`src/rtl/ctrl_pkg.sv`:
```
// Shared encodings for the RV32I(+M) control decoder: opcodes, funct7 values,
// select-field encodings and the packed control word carried from D into E.
package ctrl_pkg;

  localparam logic [6:0] OP_LOAD   = 7'b0000011;
  localparam logic [6:0] OP_STORE  = 7'b0100011;
  localparam logic [6:0] OP_RTYPE  = 7'b0110011;
  localparam logic [6:0] OP_BRANCH = 7'b1100011;
  localparam logic [6:0] OP_IALU   = 7'b0010011;
  localparam logic [6:0] OP_JAL    = 7'b1101111;
  localparam logic [6:0] OP_JALR   = 7'b1100111;
  localparam logic [6:0] OP_LUI    = 7'b0110111;
  localparam logic [6:0] OP_AUIPC  = 7'b0010111;

  localparam logic [6:0] F7_BASE   = 7'b0000000;
  localparam logic [6:0] F7_ALT    = 7'b0100000;
  localparam logic [6:0] F7_MULDIV = 7'b0000001;

  typedef enum logic [2:0] {
    IMM_I = 3'b000,
    IMM_S = 3'b001,
    IMM_B = 3'b010,
    IMM_J = 3'b011,
    IMM_U = 3'b100
  } imm_src_e;

  typedef enum logic [2:0] {
    RES_ALU   = 3'b000,
    RES_MEM   = 3'b001,
    RES_PC4   = 3'b010,
    RES_IMM   = 3'b011,
    RES_PCIMM = 3'b100
  } result_src_e;

  typedef enum logic [1:0] {
    ALU_ADD    = 2'b00,
    ALU_BRANCH = 2'b01,
    ALU_FUNCT  = 2'b10,
    ALU_MULDIV = 2'b11
  } alu_op_e;

  // Bit order of the control word, MSB first.
  typedef struct packed {
    logic        reg_write;
    logic        mem_write;
    result_src_e result_src;
    logic        alu_src;
    alu_op_e     alu_op;
    logic        jump;
    logic        jalr;
    logic        branch;
    logic        muldiv;
  } ctrl_word_t;

  localparam int         CTRL_W    = $bits(ctrl_word_t);
  localparam ctrl_word_t CTRL_NONE = '0;

endpackage

```
`src/rtl/ctrl_decode_comb.sv`:
```
// Pure combinational RV32I(+M) main decoder: instruction -> control word,
// immediate select and illegal flag. M-extension legality follows MULDIV_EN.
module ctrl_decode_comb
  import ctrl_pkg::*;
(
  input  logic [31:0]       i_instr,
  output logic [2:0]        o_imm_src,
  output logic [CTRL_W-1:0] o_ctrl,
  output logic              o_illegal
);

  logic [6:0] w_opcode;
  logic [2:0] w_funct3;
  logic [6:0] w_funct7;
  logic       w_legal;
  imm_src_e   w_imm_src;
  ctrl_word_t w_ctrl;
  logic       w_unused;

  assign w_opcode = i_instr[6:0];
  assign w_funct3 = i_instr[14:12];
  assign w_funct7 = i_instr[31:25];
  assign w_unused = ^{i_instr[24:15], i_instr[11:7]};

  always_comb begin
    // NOTE: every output of this block gets a default first so no path can infer a latch.
    w_ctrl    = CTRL_NONE;
    w_imm_src = IMM_I;
    w_legal   = 1'b0;
    case (w_opcode)
      OP_LOAD: begin
        w_legal           = (w_funct3 != 3'b011) && (w_funct3[2:1] != 2'b11);
        w_ctrl.reg_write  = 1'b1;
        w_ctrl.alu_src    = 1'b1;
        w_ctrl.result_src = RES_MEM;
      end
      OP_STORE: begin
        w_legal          = (w_funct3 <= 3'b010);
        w_imm_src        = IMM_S;
        w_ctrl.alu_src   = 1'b1;
        w_ctrl.mem_write = 1'b1;
      end
      OP_RTYPE: begin
        w_ctrl.reg_write = 1'b1;
        w_ctrl.alu_op    = ALU_FUNCT;
        if (w_funct7 == F7_BASE) begin
          w_legal = 1'b1;
        end else if (w_funct7 == F7_ALT) begin
          w_legal = (w_funct3 == 3'b000) || (w_funct3 == 3'b101);
        end
`ifdef MULDIV_EN
        else if (w_funct7 == F7_MULDIV) begin
          w_legal       = 1'b1;
          w_ctrl.alu_op = ALU_MULDIV;
          w_ctrl.muldiv = 1'b1;
        end
`endif
      end
      OP_BRANCH: begin
        w_legal       = (w_funct3[2:1] != 2'b01);
        w_imm_src     = IMM_B;
        w_ctrl.alu_op = ALU_BRANCH;
        w_ctrl.branch = 1'b1;
      end
      OP_IALU: begin
        // Shift-immediates reuse imm[11:5] as a funct7 field.
        case (w_funct3)
          3'b001:  w_legal = (w_funct7 == F7_BASE);
          3'b101:  w_legal = (w_funct7 == F7_BASE) || (w_funct7 == F7_ALT);
          default: w_legal = 1'b1;
        endcase
        w_ctrl.reg_write = 1'b1;
        w_ctrl.alu_src   = 1'b1;
        w_ctrl.alu_op    = ALU_FUNCT;
      end
      OP_JAL: begin
        w_legal           = 1'b1;
        w_imm_src         = IMM_J;
        w_ctrl.reg_write  = 1'b1;
        w_ctrl.jump       = 1'b1;
        w_ctrl.result_src = RES_PC4;
      end
      OP_JALR: begin
        w_legal           = (w_funct3 == 3'b000);
        w_ctrl.reg_write  = 1'b1;
        w_ctrl.alu_src    = 1'b1;
        w_ctrl.jalr       = 1'b1;
        w_ctrl.result_src = RES_PC4;
      end
      OP_LUI: begin
        w_legal           = 1'b1;
        w_imm_src         = IMM_U;
        w_ctrl.reg_write  = 1'b1;
        w_ctrl.result_src = RES_IMM;
      end
      OP_AUIPC: begin
        w_legal           = 1'b1;
        w_imm_src         = IMM_U;
        w_ctrl.reg_write  = 1'b1;
        w_ctrl.result_src = RES_PCIMM;
      end
      default: w_legal = 1'b0;
    endcase
    if (!w_legal) begin
      w_ctrl = CTRL_NONE;
    end
  end

  assign o_imm_src = w_imm_src;
  assign o_ctrl    = w_ctrl;
  assign o_illegal = !w_legal;

endmodule

```
`src/rtl/ctrl_decode_stage.sv`:
```
// RV32I(+M) control decoder fused with the ID/EX control register, illegal
// counter and divide busy FSM. Define MULDIV_EN to enable the M extension.
module ctrl_decode_stage
  import ctrl_pkg::*;
#(
  parameter int DIV_CYCLES = 32,
  parameter int ILL_CNT_W  = 8
) (
  input  logic                 clk,
  input  logic                 reset,
  input  logic [31:0]          InstrD,
  input  logic                 ValidD,
  input  logic                 StallE,
  input  logic                 FlushE,
  output logic [2:0]           ImmSrcD,
  output logic                 RegWriteE,
  output logic                 MemWriteE,
  output logic [2:0]           ResultSrcE,
  output logic                 ALUSrcE,
  output logic [1:0]           ALUOpE,
  output logic                 JumpE,
  output logic                 JalrE,
  output logic                 BranchE,
  output logic [2:0]           Funct3E,
  output logic                 ValidE,
  output logic                 IllegalE,
  output logic                 MulDivE,
  output logic                 BusyD,
  output logic [ILL_CNT_W-1:0] IllegalCount
);

  logic [CTRL_W-1:0]    w_ctrl_bits;
  ctrl_word_t           w_ctrl;
  logic                 w_illegal;
  logic                 w_busy;
  logic                 w_load;
  ctrl_word_t           r_ctrl;
  logic [2:0]           r_funct3;
  logic                 r_valid;
  logic                 r_illegal;
  logic [ILL_CNT_W-1:0] r_ill_cnt;

  ctrl_decode_comb u_decode (
    .i_instr  (InstrD),
    .o_imm_src(ImmSrcD),
    .o_ctrl   (w_ctrl_bits),
    .o_illegal(w_illegal)
  );

  assign w_ctrl = ctrl_word_t'(w_ctrl_bits);
  assign w_load = !FlushE && !w_busy && !StallE;

  // Flush beats the divide hold, which beats the hazard stall.
  always_ff @(posedge clk) begin
    // NOTE: state is updated with non-blocking assignments so every register samples pre-edge values.
    if (reset || FlushE) begin
      r_ctrl    <= CTRL_NONE;
      r_funct3  <= '0;
      r_valid   <= 1'b0;
      r_illegal <= 1'b0;
    end else if (w_load) begin
      r_ctrl    <= ValidD ? w_ctrl : CTRL_NONE;
      r_funct3  <= (ValidD && !w_illegal) ? InstrD[14:12] : 3'b000;
      r_valid   <= ValidD;
      r_illegal <= ValidD && w_illegal;
    end
  end

  always_ff @(posedge clk) begin
    if (reset) begin
      r_ill_cnt <= '0;
    end else if (w_load && ValidD && w_illegal && (r_ill_cnt != '1)) begin
      r_ill_cnt <= r_ill_cnt + ILL_CNT_W'(1);
    end
  end

`ifdef MULDIV_EN
  localparam int             CNT_W  = $clog2(DIV_CYCLES);
  localparam logic [0:0]     S_IDLE = 1'b0;
  localparam logic [0:0]     S_DIV  = 1'b1;

  logic [0:0]       r_state;
  logic [CNT_W-1:0] r_div_cnt;
  logic             w_start_div;

  assign w_start_div = w_load && ValidD && w_ctrl.muldiv && InstrD[14];

  // The divide leaves DIV as the counter steps from 1 to 0, so BusyD spans DIV_CYCLES-1 cycles.
  always_ff @(posedge clk) begin
    if (reset) begin
      r_state   <= S_IDLE;
      r_div_cnt <= '0;
    end else if (r_state == S_IDLE) begin
      if (w_start_div) begin
        r_state   <= S_DIV;
        r_div_cnt <= CNT_W'(DIV_CYCLES - 1);
      end
    end else if (FlushE || (r_div_cnt == CNT_W'(1))) begin
      r_state   <= S_IDLE;
      r_div_cnt <= '0;
    end else begin
      r_div_cnt <= r_div_cnt - CNT_W'(1);
    end
  end

  assign w_busy = (r_state == S_DIV);
`else
  localparam int unused_div_cycles = DIV_CYCLES;

  assign w_busy = 1'b0;
`endif

  assign RegWriteE    = r_ctrl.reg_write;
  assign MemWriteE    = r_ctrl.mem_write;
  assign ResultSrcE   = r_ctrl.result_src;
  assign ALUSrcE      = r_ctrl.alu_src;
  assign ALUOpE       = r_ctrl.alu_op;
  assign JumpE        = r_ctrl.jump;
  assign JalrE        = r_ctrl.jalr;
  assign BranchE      = r_ctrl.branch;
  assign MulDivE      = r_ctrl.muldiv;
  assign Funct3E      = r_funct3;
  assign ValidE       = r_valid;
  assign IllegalE     = r_illegal;
  assign BusyD        = w_busy;
  assign IllegalCount = r_ill_cnt;

endmodule

```
`config.mk`:
```
export PLATFORM = ihp-sg13g2
export DESIGN_NAME = ctrl_decode_stage
export DESIGN_NICKNAME = d
export VERILOG_FILES = /design/src/rtl/ctrl_pkg.sv /design/src/rtl/ctrl_decode_comb.sv /design/src/rtl/ctrl_decode_stage.sv
export SDC_FILE = /design/constraint.sdc
export NUM_CORES = 1
export LEC_CHECK = 0
export ABC_CLOCK_PERIOD_IN_PS = 3500
export BUFFER_PORTS_ARGS = -buffer_cell sg13g2_buf_2
export CORE_MARGIN = 30
export CORE_UTILIZATION = 54
export CTS_BUF_LIST = sg13g2_buf_4 sg13g2_buf_8
export DETAILED_ROUTE_END_ITERATION = 8
export GPL_TIMING_DRIVEN = 1
export PLACE_DENSITY_LB_ADDON = 0.25
export SKIP_CTS_REPAIR_TIMING = 1
export SLEW_MARGIN = 20
export SYNTH_ARGS = -nofsm -noshare
export SYNTH_HDL_FRONTEND = slang
export SYNTH_SLANG_ARGS = --single-unit
```
`constraint.sdc`:
```
create_clock -name clk -period 3.5 [get_ports clk]
set_input_delay 0.7 -clock clk [delete_from_list [all_inputs] [get_ports clk]]
set_output_delay 0.7 -clock clk [all_outputs]
set_load 0.01 [all_outputs]
```
==> results.md, run 1 <==
- Hpwl dp: 4970 um
- Die X: 129 um
- Worst Hold Endpoint: Funct3E[0]$_SDFFE_PP0P_
- DR vias: ~1400
- Seq cells post-synth: 23
- Pre-CTS setup slack: 1270 ps
- Yosys warnings: 1
- Min Hold Slack: around 280 ps
- Final #Nets: 287
- Logic pwr share: around 7.6%
- IO Pins: between 60 and 70
- F_max: roughly 450 MHz
- Slew Viols, Final: 0
- Core Area: 0.00467 mm2
- Worst Path Buf+Inv: 2
- Total iterations of the first detailed-routing run: 4
- Remaining DRCs: 0
- Synth top area share: between 40 and 50%
- Library cells used by synthesis: 35
- Tcrit/Tclk final: roughly 64%
- Clock-pin slew on the worst setup and hold paths: 40 ps
- # clock sinks: 23
- Least-Margin Pin Slew: 443 ps
- Total power: roughly 500 uW
- Initial Utilization: 54.9%
- Slowest cell on the critical path: nor2_1
- Max-fanout violation count: 0
- Reg2reg end: IllegalCount[1]$_SDFFE_PP0P_
- Post-route ant nets: 0
- Max-slew headroom: 82.3%
- Crit path capture type: primary output
- Top delay family on crit path: simple AND/OR/NAND/NOR gates
- DIE AREA: 0.0166 mm2
- Cell Area, Placed: 0.00311 mm2
- Post-synthesis sequential area ratio: 44.0%
- WP depth: 6
- Post-route cell area: 0.00319 mm2
- Worst Clk Skew: approximately 2.4 ps
- Setup_tns: 0 ps
- Number of global-route vias before repair: 1371
- Worst Path Arrival: 1550 ps
- Share of post-route cells with drive strength above 1: 24.9%
- First-pass GRT wire length: 8600 um
- Net Switching: 79.9 uW
- Crit-path cells: buf_2, nand3b_1, nor2_1, and2_1, or2_1, buf_2
- Largest cells by area after synthesis: dfrbpq_1, nand2_1, nor2_1
- Worst skew pair latency: 190 ps
- Hold wc startpoint: Funct3E[0]$_SDFFE_PP0P_
- Cell Pwr Density: 158 mW/mm2
- Root buffer cell: buf_4
- RSZ-0062 raised after global routing: no
- Largest register FFs: 8
- Peak VDD IR: 1670 uV
- Hold/Removal Path Class: reg -> reg
- CTS tree: built
- Setup CP Type: in -> out
- Post-synth top cells: dfrbpq_1, nand2_1, nor2_1, o21ai_1, inv_1
- Largest net degree at the start of global routing: 9
- GRT overflow: 0
- CP required: 2800 ps
- Endpoints failing hold: 0
- MaxCap Viol Count: 0
- Via/cell ratio: about 5.5
- WL/cell: 23.2 um
- Cell with the most instances after synthesis: dfrbpq_1
- Static Leak: around 0.11 uW
- Status: complete, no violations
- Ant. Diodes: 0
- Reg2Reg Setup Slack: 2270 ps
- Chip Height: around 130 um
- Synthesis-to-finish area growth: 24.4%
- Setup Viol. Count Final: 0
- Worst r2r path cells: 6
- Crit path largest cell delay: 220 ps
- IO Port Bufs: 48
- Min-Delay Path Depth: 2
- Htree depth: 2
- N_taps: 0
- Cell internal pwr: 424 uW
- Crit path time final: about 2200 ps
- Clock buffer count from CTS: 5
- Ys flop type: dfrbpq_1
- Initial antenna violation count: 0
- Row cnt: 18
- Mapped cell area: 0.00256 mm2
- Max FO, Critical Path: 6
- DR iter-0 viols: 51
- Largest area contributor in the netlist: dfrbpq_1
- Clock share of power: between 20% and 30%
- Max clock buf depth: 2
- Reg power frac: 70.7%
- Routability cong.: 0.563
- Setup slack after layout: 1250 ps
- Most used cell, CP: buf_2
- Worst reg2reg path startpoint: IllegalCount[1]$_SDFFE_PP0P_
- Type of origin of the critical path: input port
- Routed WL: between 5000 and 6000 um
- Post-synthesis cell count: roughly 180
- Total GRT Usage: 4.88%
- Synth Area per Inst: roughly 15 um2
- Net switching share of the total power: 15.8%
[per-layer routing]
| layer | GRT usage [%] | share of wire (%) | up-vias | wire length, um |
|---|---|---|---|---|
| Metal5 | 0 | 0.17 | - | 10 |
| Metal4 | 0 | 2.2 | 2 | 129 |
| Metal3 | 8.24 | 48 | 24 | 2800 |
| Metal2 | 11.6 | 49 | 601 | 2840 |
| Metal1 | - | - | 740 | - |
[stage by stage]
| step | util [%] | instances |
|---|---|---|
| 2_1_floorplan | - | 198 |
| 3_3_place_gp | 66.6 | 243 |
| 3_5_place_dp | 66.6 | 243 |
| 4_1_cts | 68.3 | 249 |
| 5_1_grt | 68.3 | 249 |
| 6_report | 68.3 | 249 |
[layout by cell type (no fill, tap or decap), types with 8 or more instances in the layout]
| cell | count |
|---|---|
| nor4_1 | 8 |
| tiehi | 23 |
| nand2_1 | 21 |
| dfrbpq_1 | 23 |
| buf_2 | 48 |
| a21oi_1 | 9 |
| o21ai_1 | 16 |
| inv_1 | 11 |
| nor2_1 | 20 |
[cells by family after synthesis]
group / after synthesis / synth area share [%]
other: 2 / 0.566
buffers and inverters: 20 / 6.23
DFF: 23 / 44.0
xor gates and xnor gates: 1 / 0.566
muxes: 5 / 3.54
and+or+nand+nor: 92 / 32.8
AOI/OAI and AO/OA: 32 / 12.3
[worst max-delay path by stage]
stage                          from  slack, ps    endpoint
after floorplan           InstrD[5]       1470  ImmSrcD[0]
after global placement    InstrD[4]       1280  ImmSrcD[0]
after CTS                 InstrD[4]       1270  ImmSrcD[1]
final                     InstrD[4]       1250  ImmSrcD[1]
after global routing      InstrD[4]       1180  ImmSrcD[1]
after detailed placement  InstrD[4]       1270  ImmSrcD[1]
[worst min-delay path: stages, from the launching register on]
cell,delay (ps)
dfrbpq_1,180
nand2_1,40
o21ai_1,40
[power by group through the flow]
| stage | sequential [uW] | clock (uW) | combinational (uW) |
|---|---|---|---|
| global placement | 362 | 0 | 36.4 |
| CTS | 357 | 113 | 37.3 |
| global route | 357 | 120 | 42.5 |
| floorplan | 362 | 0 | 22.2 |
| detailed placement | 362 | 0 | 37.2 |
| finish | 357 | 109 | 38.4 |
[area by class of cell]
| class | instances | area, um2 |
|---|---|---|
| Clock buffer | 5 | 72.6 |
| Clock inverter | 1 | 5.44 |
| Fill cell | 243 | 1480 |
| Inverter | 10 | 54.4 |
| Multi-Input combinational cell | 130 | 1260 |
| Sequential cell | 23 | 1130 |
| Tie cell | 25 | 181 |
| Timing Repair Buffer | 55 | 486 |
Power figures use the tool's default switching activity.
==> run 2: changes to the inputs <==
--- a/config.mk
+++ b/config.mk
@@ -5,10 +5,10 @@
 export SDC_FILE = /design/constraint.sdc
 export NUM_CORES = 1
 export LEC_CHECK = 0
-export ABC_CLOCK_PERIOD_IN_PS = 3500
+export ABC_CLOCK_PERIOD_IN_PS = 2200
 export BUFFER_PORTS_ARGS = -buffer_cell sg13g2_buf_2
 export CORE_MARGIN = 30
-export CORE_UTILIZATION = 54
+export CORE_UTILIZATION = 51
 export CTS_BUF_LIST = sg13g2_buf_4 sg13g2_buf_8
 export DETAILED_ROUTE_END_ITERATION = 8
 export GPL_TIMING_DRIVEN = 1
==> constraint.sdc (replaced) <==
create_clock -name clk -period 2.2 [get_ports clk]
set_input_delay 0.44 -clock clk [delete_from_list [all_inputs] [get_ports clk]]
set_output_delay 0.44 -clock clk [all_outputs]
set_load 0.01 [all_outputs]
==> run 2 against run 1 <==
Wire length grew 0.35%. Core utilization shrank 2.0 points. Count of clock-buffer cells in the layout is the same. Power grew 60%. Sequential share of layout area grew 0.081 points. Global-route usage shrank 0.25 points. Largest power group unchanged. Highest routed layer is now Metal4.
==> results.md, run 2 (same netlist as run 1, synthesis figures left out) <==
- Peak VDD IR: 2360 uV (+41%)
- IO Port Bufs: 48 (unchanged)
- Initial Utilization: 53.4% (-1.5 points)
- Final #Nets: 286 (-0.35%)
- Most common cell after layout, fill and taps aside: buf_2
- Type of origin of the critical path: input port
- F_max: approximately 600 MHz
- Share of post-route cells with drive strength above 1: 25.0% (+0.10 points)
- Hold/Removal Path Class: reg -> reg
- DR iter-0 viols: 101 (+98%)
- Max-fanout violation count: 0 (unchanged)
- CTS tree: built
- N_taps: 0 (unchanged)
- Max clock buf depth: 2 (unchanged)
- Crit path largest cell delay: 230 ps (about the same)
- DR vias: 1343 (-1.8%)
- Clock-pin slew on the worst setup and hold paths: 50 ps (about the same)
- Total GRT Usage: 4.63% (-0.25 points)
- MaxCap Viol Count: 0 (unchanged)
- Slew Viols, Final: 0 (unchanged)
- Total iterations of the first detailed-routing run: 4 (unchanged)
- Cell Area, Placed: 0.00310 mm2 (-0.23%)
- Synthesis-to-finish area growth: 24.1%
- Most used cell, CP: buf_2
- Chip Height: 131 um (+1.5%)
- Hold wc startpoint: ResultSrcE[1]$_SDFFE_PP0P_
- Static Leak: 0.114 uW (+6.6%)
- Largest register FFs: 8 (unchanged)
- WL/cell: 23.4 um (+0.75%)
- Initial antenna violation count: 0 (unchanged)
- Max FO, Critical Path: 5 (-1)
- Hpwl dp: 4910 um (-1.2%)
- Crit path time final: 1710 ps
- Crit-path cells: buf_2, nand3b_1, nor2_1, and2_1, a21o_1, buf_2
- Critical Path Source: InstrD[6]
- Routability cong.: 0.554 (-1.7%)
- Tcrit/Tclk final: a little under 80%
- Worst Clk Skew: 6.12 ps (+3.75 ps)
- Least-Margin Pin Slew: 429 ps (-13.8 ps)
- Root buffer cell: buf_4
- Die X: 131 um (+1.5%)
- Cell Pwr Density: 253 mW/mm2 (+60%)
- Number of global-route vias before repair: 1389 (+1.3%)
- RSZ-0062 raised after global routing: no
- Routed WL: 5800 um (+0.35%)
- Endpoints failing hold: 0 (unchanged)
- # clock sinks: 23 (unchanged)
- Crit path capture type: primary output
- Post-route cell area: 0.00318 mm2 (-0.23%)
- Setup Viol. Count Final: 0 (unchanged)
- Largest net degree at the start of global routing: 9 (unchanged)
- DIE AREA: 0.0171 mm2 (+3.1%)
- CP required: 1760 ps (-1040 ps)
- Reg2Reg Setup Slack: 950 ps (-1320 ps)
- Worst skew pair latency: 190 ps (about the same)
- Row cnt: 18 (unchanged)
- Post-route ant nets: 0 (unchanged)
- Max-slew headroom: 82.9% (+0.55 points)
- GRT overflow: 0 (unchanged)
- Remaining DRCs: 0 (unchanged)
- Ant. Diodes: 0 (unchanged)
- Commonest non-fill, non-tap cells in the layout: buf_2, dfrbpq_1, tiehi
- IO Pins: 66 (unchanged)
- Worst reg2reg path startpoint: IllegalCount[1]$_SDFFE_PP0P_
- Worst Path Arrival: 1270 ps (-280 ps)
- Setup_tns: 0 ps (unchanged)
- Via/cell ratio: 5.42 (-1.4%)
- Slowest cell on the critical path: nor2_1
- Core Area: 0.00480 mm2 (+2.8%)
- First-pass GRT wire length: 8880 um (+3.3%)
- Setup CP Type: in -> out
- Status: complete, no violations
- Clock buffer count from CTS: 5 (unchanged)
- Htree depth: 2 (unchanged)
[run 2: cell types whose count changed in the layout (fill, tap and decap cells not counted), sizes merged]
cell	change
buf	-1
[run 2: power breakdown]
part           switching (uW)  total, uW  internal [uW]
clock network            91.3        177           85.2
logic                    37.4       60.6           23.2
registers                1.17        568            567
total                     130        805            675
[run 2: metrics by stage]
stage	cells	utilization, %	hold slack [ps]	setup WS (ps)	power (uW)
after floorplan	198	-	287	694	611
after global placement	242	64.7	272	432	632
after detailed placement	242	64.7	276	407	634
after CTS	248	66.3	287	500	808
after global routing	248	66.3	309	414	833
final	248	66.3	283	492	805
[run 2: area by class of cell]
cell class | count | area [um2]
clock inverters | 1 | 5.44
multi-input cells | 130 | 1260
tie cells | 25 | 181
repair buffers | 54 | 479
clock buffers | 5 | 72.6
flip-flops and latches | 23 | 1130
fillers | 261 | 1620
inverters | 10 | 54.4
[run 2: worst paths after layout]
path / cells after the start / end
hold reg to reg: 2 / ResultSrcE[1]$_SDFFE_PP0P_
setup reg to reg: 6 / IllegalCount[1]$_SDFFE_PP0P_
setup / recovery: 6 / ImmSrcD[0]
hold / removal: 2 / ResultSrcE[1]$_SDFFE_PP0P_
[run 2: worst max-delay path, delay by kind of cell]
kind,cells,cell delay (ps)
AO/OA/AOI/OAI,1,80
buffers and inverters,2,170
AND/OR/NAND/NOR,3,570
[run 2: metal layers]
layer | wire (um) | part of all wire (%) | vias to the layer above | GRT usage, %
Metal1 | - | - | 738 | -
Metal2 | 2980 | 51 | 584 | 10.7
Metal3 | 2730 | 47 | 21 | 8.06
Metal4 | 89 | 1.5 | 0 | 0
Metal5 | 0 | 0 | - | 0
==> run 3: changes to the inputs <==
--- a/config.mk
+++ b/config.mk
@@ -5,7 +5,7 @@
 export SDC_FILE = /design/constraint.sdc
 export NUM_CORES = 1
 export LEC_CHECK = 0
-export ABC_CLOCK_PERIOD_IN_PS = 2200
+export ABC_CLOCK_PERIOD_IN_PS = 1800
 export BUFFER_PORTS_ARGS = -buffer_cell sg13g2_buf_2
 export CORE_MARGIN = 30
 export CORE_UTILIZATION = 51
==> constraint.sdc (replaced) <==
create_clock -name clk -period 1.8 [get_ports clk]
set_input_delay 0.36 -clock clk [delete_from_list [all_inputs] [get_ports clk]]
set_output_delay 0.36 -clock clk [all_outputs]
set_load 0.01 [all_outputs]
==> run 3 against run 2 <==
Clock power increased by 20%. Clock skew decreased by 4.6 ps. Worst hold slack about the same. Via count increased by 1.8%. Die area unchanged. Cell area increased by 0.68%. Power increased by 22%. Wire length increased by 1.5%. First-iteration DRC count decreased by 5.0%. Critical endpoint unchanged. Highest routed layer unchanged.
==> results.md, run 3 (same netlist as run 1, synthesis figures left out) <==
- Status: complete, no violations
- Crit path time final: 1550 ps
- IO Pins: 66 (unchanged)
- Slew Viols, Final: 0 (unchanged)
- Most used cell, CP: buf_2
- First-pass GRT wire length: 9140 um (+2.9%)
- Post-route ant nets: 0 (unchanged)
- CP required: 1440 ps (-320 ps)
- Worst r2r path cells: 6 (unchanged)
- Max-fanout violation count: 0 (unchanged)
- Post-route cell area: 0.00320 mm2 (+0.68%)
- Initial antenna violation count: 0 (unchanged)
- # clock sinks: 23 (unchanged)
- Clock-pin slew on the worst setup and hold paths: 40 ps (about the same)
- Worst Hold Endpoint: ResultSrcE[1]$_SDFFE_PP0P_
- Core Area: 0.00480 mm2 (unchanged)
- Worst Clk Skew: 1.48 ps (-4.64 ps)
- Least-Margin Pin Slew: 307 ps (-123 ps)
- Setup_tns: 0 ps (unchanged)
- Synthesis-to-finish area growth: 25.0%
- Final #Nets: 289 (+1.0%)
- Total power: 982 uW (+22%)
- Routed WL: 5890 um (+1.5%)
- Reg2reg end: IllegalCount[0]$_SDFFE_PP0P_
- Setup slack after layout: 255 ps (-237 ps)
- Max FO, Critical Path: 4 (-1)
- CTS tree: built
- Clock buffer count from CTS: 5 (unchanged)
- DIE AREA: 0.0171 mm2 (unchanged)
- Min-Delay Path Depth: 2 (unchanged)
- Tcrit/Tclk final: 85.9%
- Reg2Reg Setup Slack: 550 ps (-400 ps)
- Static Leak: 0.108 uW (-4.9%)
- F_max: 647 MHz
- Slowest cell on the critical path: nor2_1
- DR vias: 1367 (+1.8%)
- Peak VDD IR: 3630 uV (+54%)
- Share of post-route cells with drive strength above 1: 24.7% (-0.30 points)
- Worst Path Buf+Inv: 2 (unchanged)
- Cell Area, Placed: 0.00313 mm2 (+0.70%)
- DR iter-0 viols: 96 (-5.0%)
- Row cnt: 18 (unchanged)
- Hold wc startpoint: ResultSrcE[1]$_SDFFE_PP0P_
- Commonest non-fill, non-tap cells in the layout: buf_2, dfrbpq_1, tiehi
- Htree depth: 2 (unchanged)
- Total GRT Usage: 4.70% (+0.075 points)
- WL/cell: 23.5 um (+0.27%)
- Type of origin of the critical path: input port
- Most common cell after layout, fill and taps aside: buf_2
- Chip Height: 131 um (unchanged)
- GRT overflow: 0 (unchanged)
- Ant. Diodes: 0 (unchanged)
- Remaining DRCs: 0 (unchanged)
- N_taps: 0 (unchanged)
- Worst Path Arrival: 1190 ps (-80 ps)
- Cell Pwr Density: 306 mW/mm2 (+21%)
- Setup Viol. Count Final: 0 (unchanged)
- Number of global-route vias before repair: 1415 (+1.9%)
- MaxCap Viol Count: 0 (unchanged)
- Crit path largest cell delay: 220 ps (about the same)
- Pre-CTS setup slack: 166 ps (-241 ps)
- Max-slew headroom: 87.8% (+4.9 points)
- Util after Layout: 66.7% (+0.45 points)
- Max clock buf depth: 2 (unchanged)
- Total iterations of the first detailed-routing run: 4 (unchanged)
- Endpoints failing hold: 0 (unchanged)
- Hpwl dp: 4980 um (+1.3%)
- Routability cong.: 0.555 (+0.31%)
- RSZ-0062 raised after global routing: no
- Setup CP Type: in -> out
- Worst skew pair latency: 190 ps (about the same)
- Crit path capture type: primary output
- Hold/Removal Path Class: reg -> reg
- Via/cell ratio: 5.45 (+0.57%)
- Largest register FFs: 8 (unchanged)
- Top delay family on crit path: simple AND/OR/NAND/NOR gates
- Root buffer cell: buf_4
- Crit-path cells: buf_2, nand3b_1, nor2_1, and2_1, a21o_1, buf_2
- Worst reg2reg path startpoint: IllegalCount[0]$_SDFFE_PP0P_
- Largest net degree at the start of global routing: 9 (unchanged)
- Die X: 131 um (unchanged)
- Initial Utilization: 53.4% (unchanged)
- IO Port Bufs: 48 (unchanged)
==> run 3: changes by cell type in the layout (fill, tap and decap cells not counted), sizes merged <==
cell	before	now
buf	59	62
==> run 3: per-layer routing <==
layer	share of wire, %	track usage (%)	up-vias	wire length [um]
Metal1	-	-	744	-
Metal3	46	7.88	17	2730
Metal5	0	0	-	0
Metal2	52	11.3	606	3050
Metal4	1.9	0	0	112
==> run 3: power by group <==
part,internal (uW),switching (uW)
clock network,104,108
registers,693,1.54
logic,28.7,46.5
total,825,156
==> run 3: final cells by class <==
type                    instances  area [um2]
flip-flops and latches         23        1130
fillers                       276        1600
clock inverters                 1        5.44
repair buffers                 57         501
clock buffers                   5        72.6
inverters                      10        54.4
tie cells                      25         181
multi-input cells             130        1260
==> run 3: metrics by stage <==
stage               hold slack, ps  cells
finish                         284    251
global route                   308    251
CTS                            290    251
detailed placement             277    245
global placement               272    245
floorplan                      287    198
==> run 3: worst register-to-register path: stages (launching register included) <==
cell	delay, ps
dfrbpq_1	230
nand3_1	140
nor2_1	100
nand3_1	160
o21ai_1	250
nor3_1	100
mux2_1	160
==> run 3: worst max path at each step <==
stage          startpoint                          to  cells after the start
2_1_floorplan   InstrD[5]                  ImmSrcD[0]                      5
3_3_place_gp    InstrD[3]      RegWriteE$_SDFFE_PP0P_                      8
3_5_place_dp    InstrD[3]  ResultSrcE[0]$_SDFFE_PP0P_                      8
4_1_cts         InstrD[4]                  ImmSrcD[0]                      6
5_1_grt         InstrD[4]                  ImmSrcD[0]                      6
6_report        InstrD[4]                  ImmSrcD[0]                      6
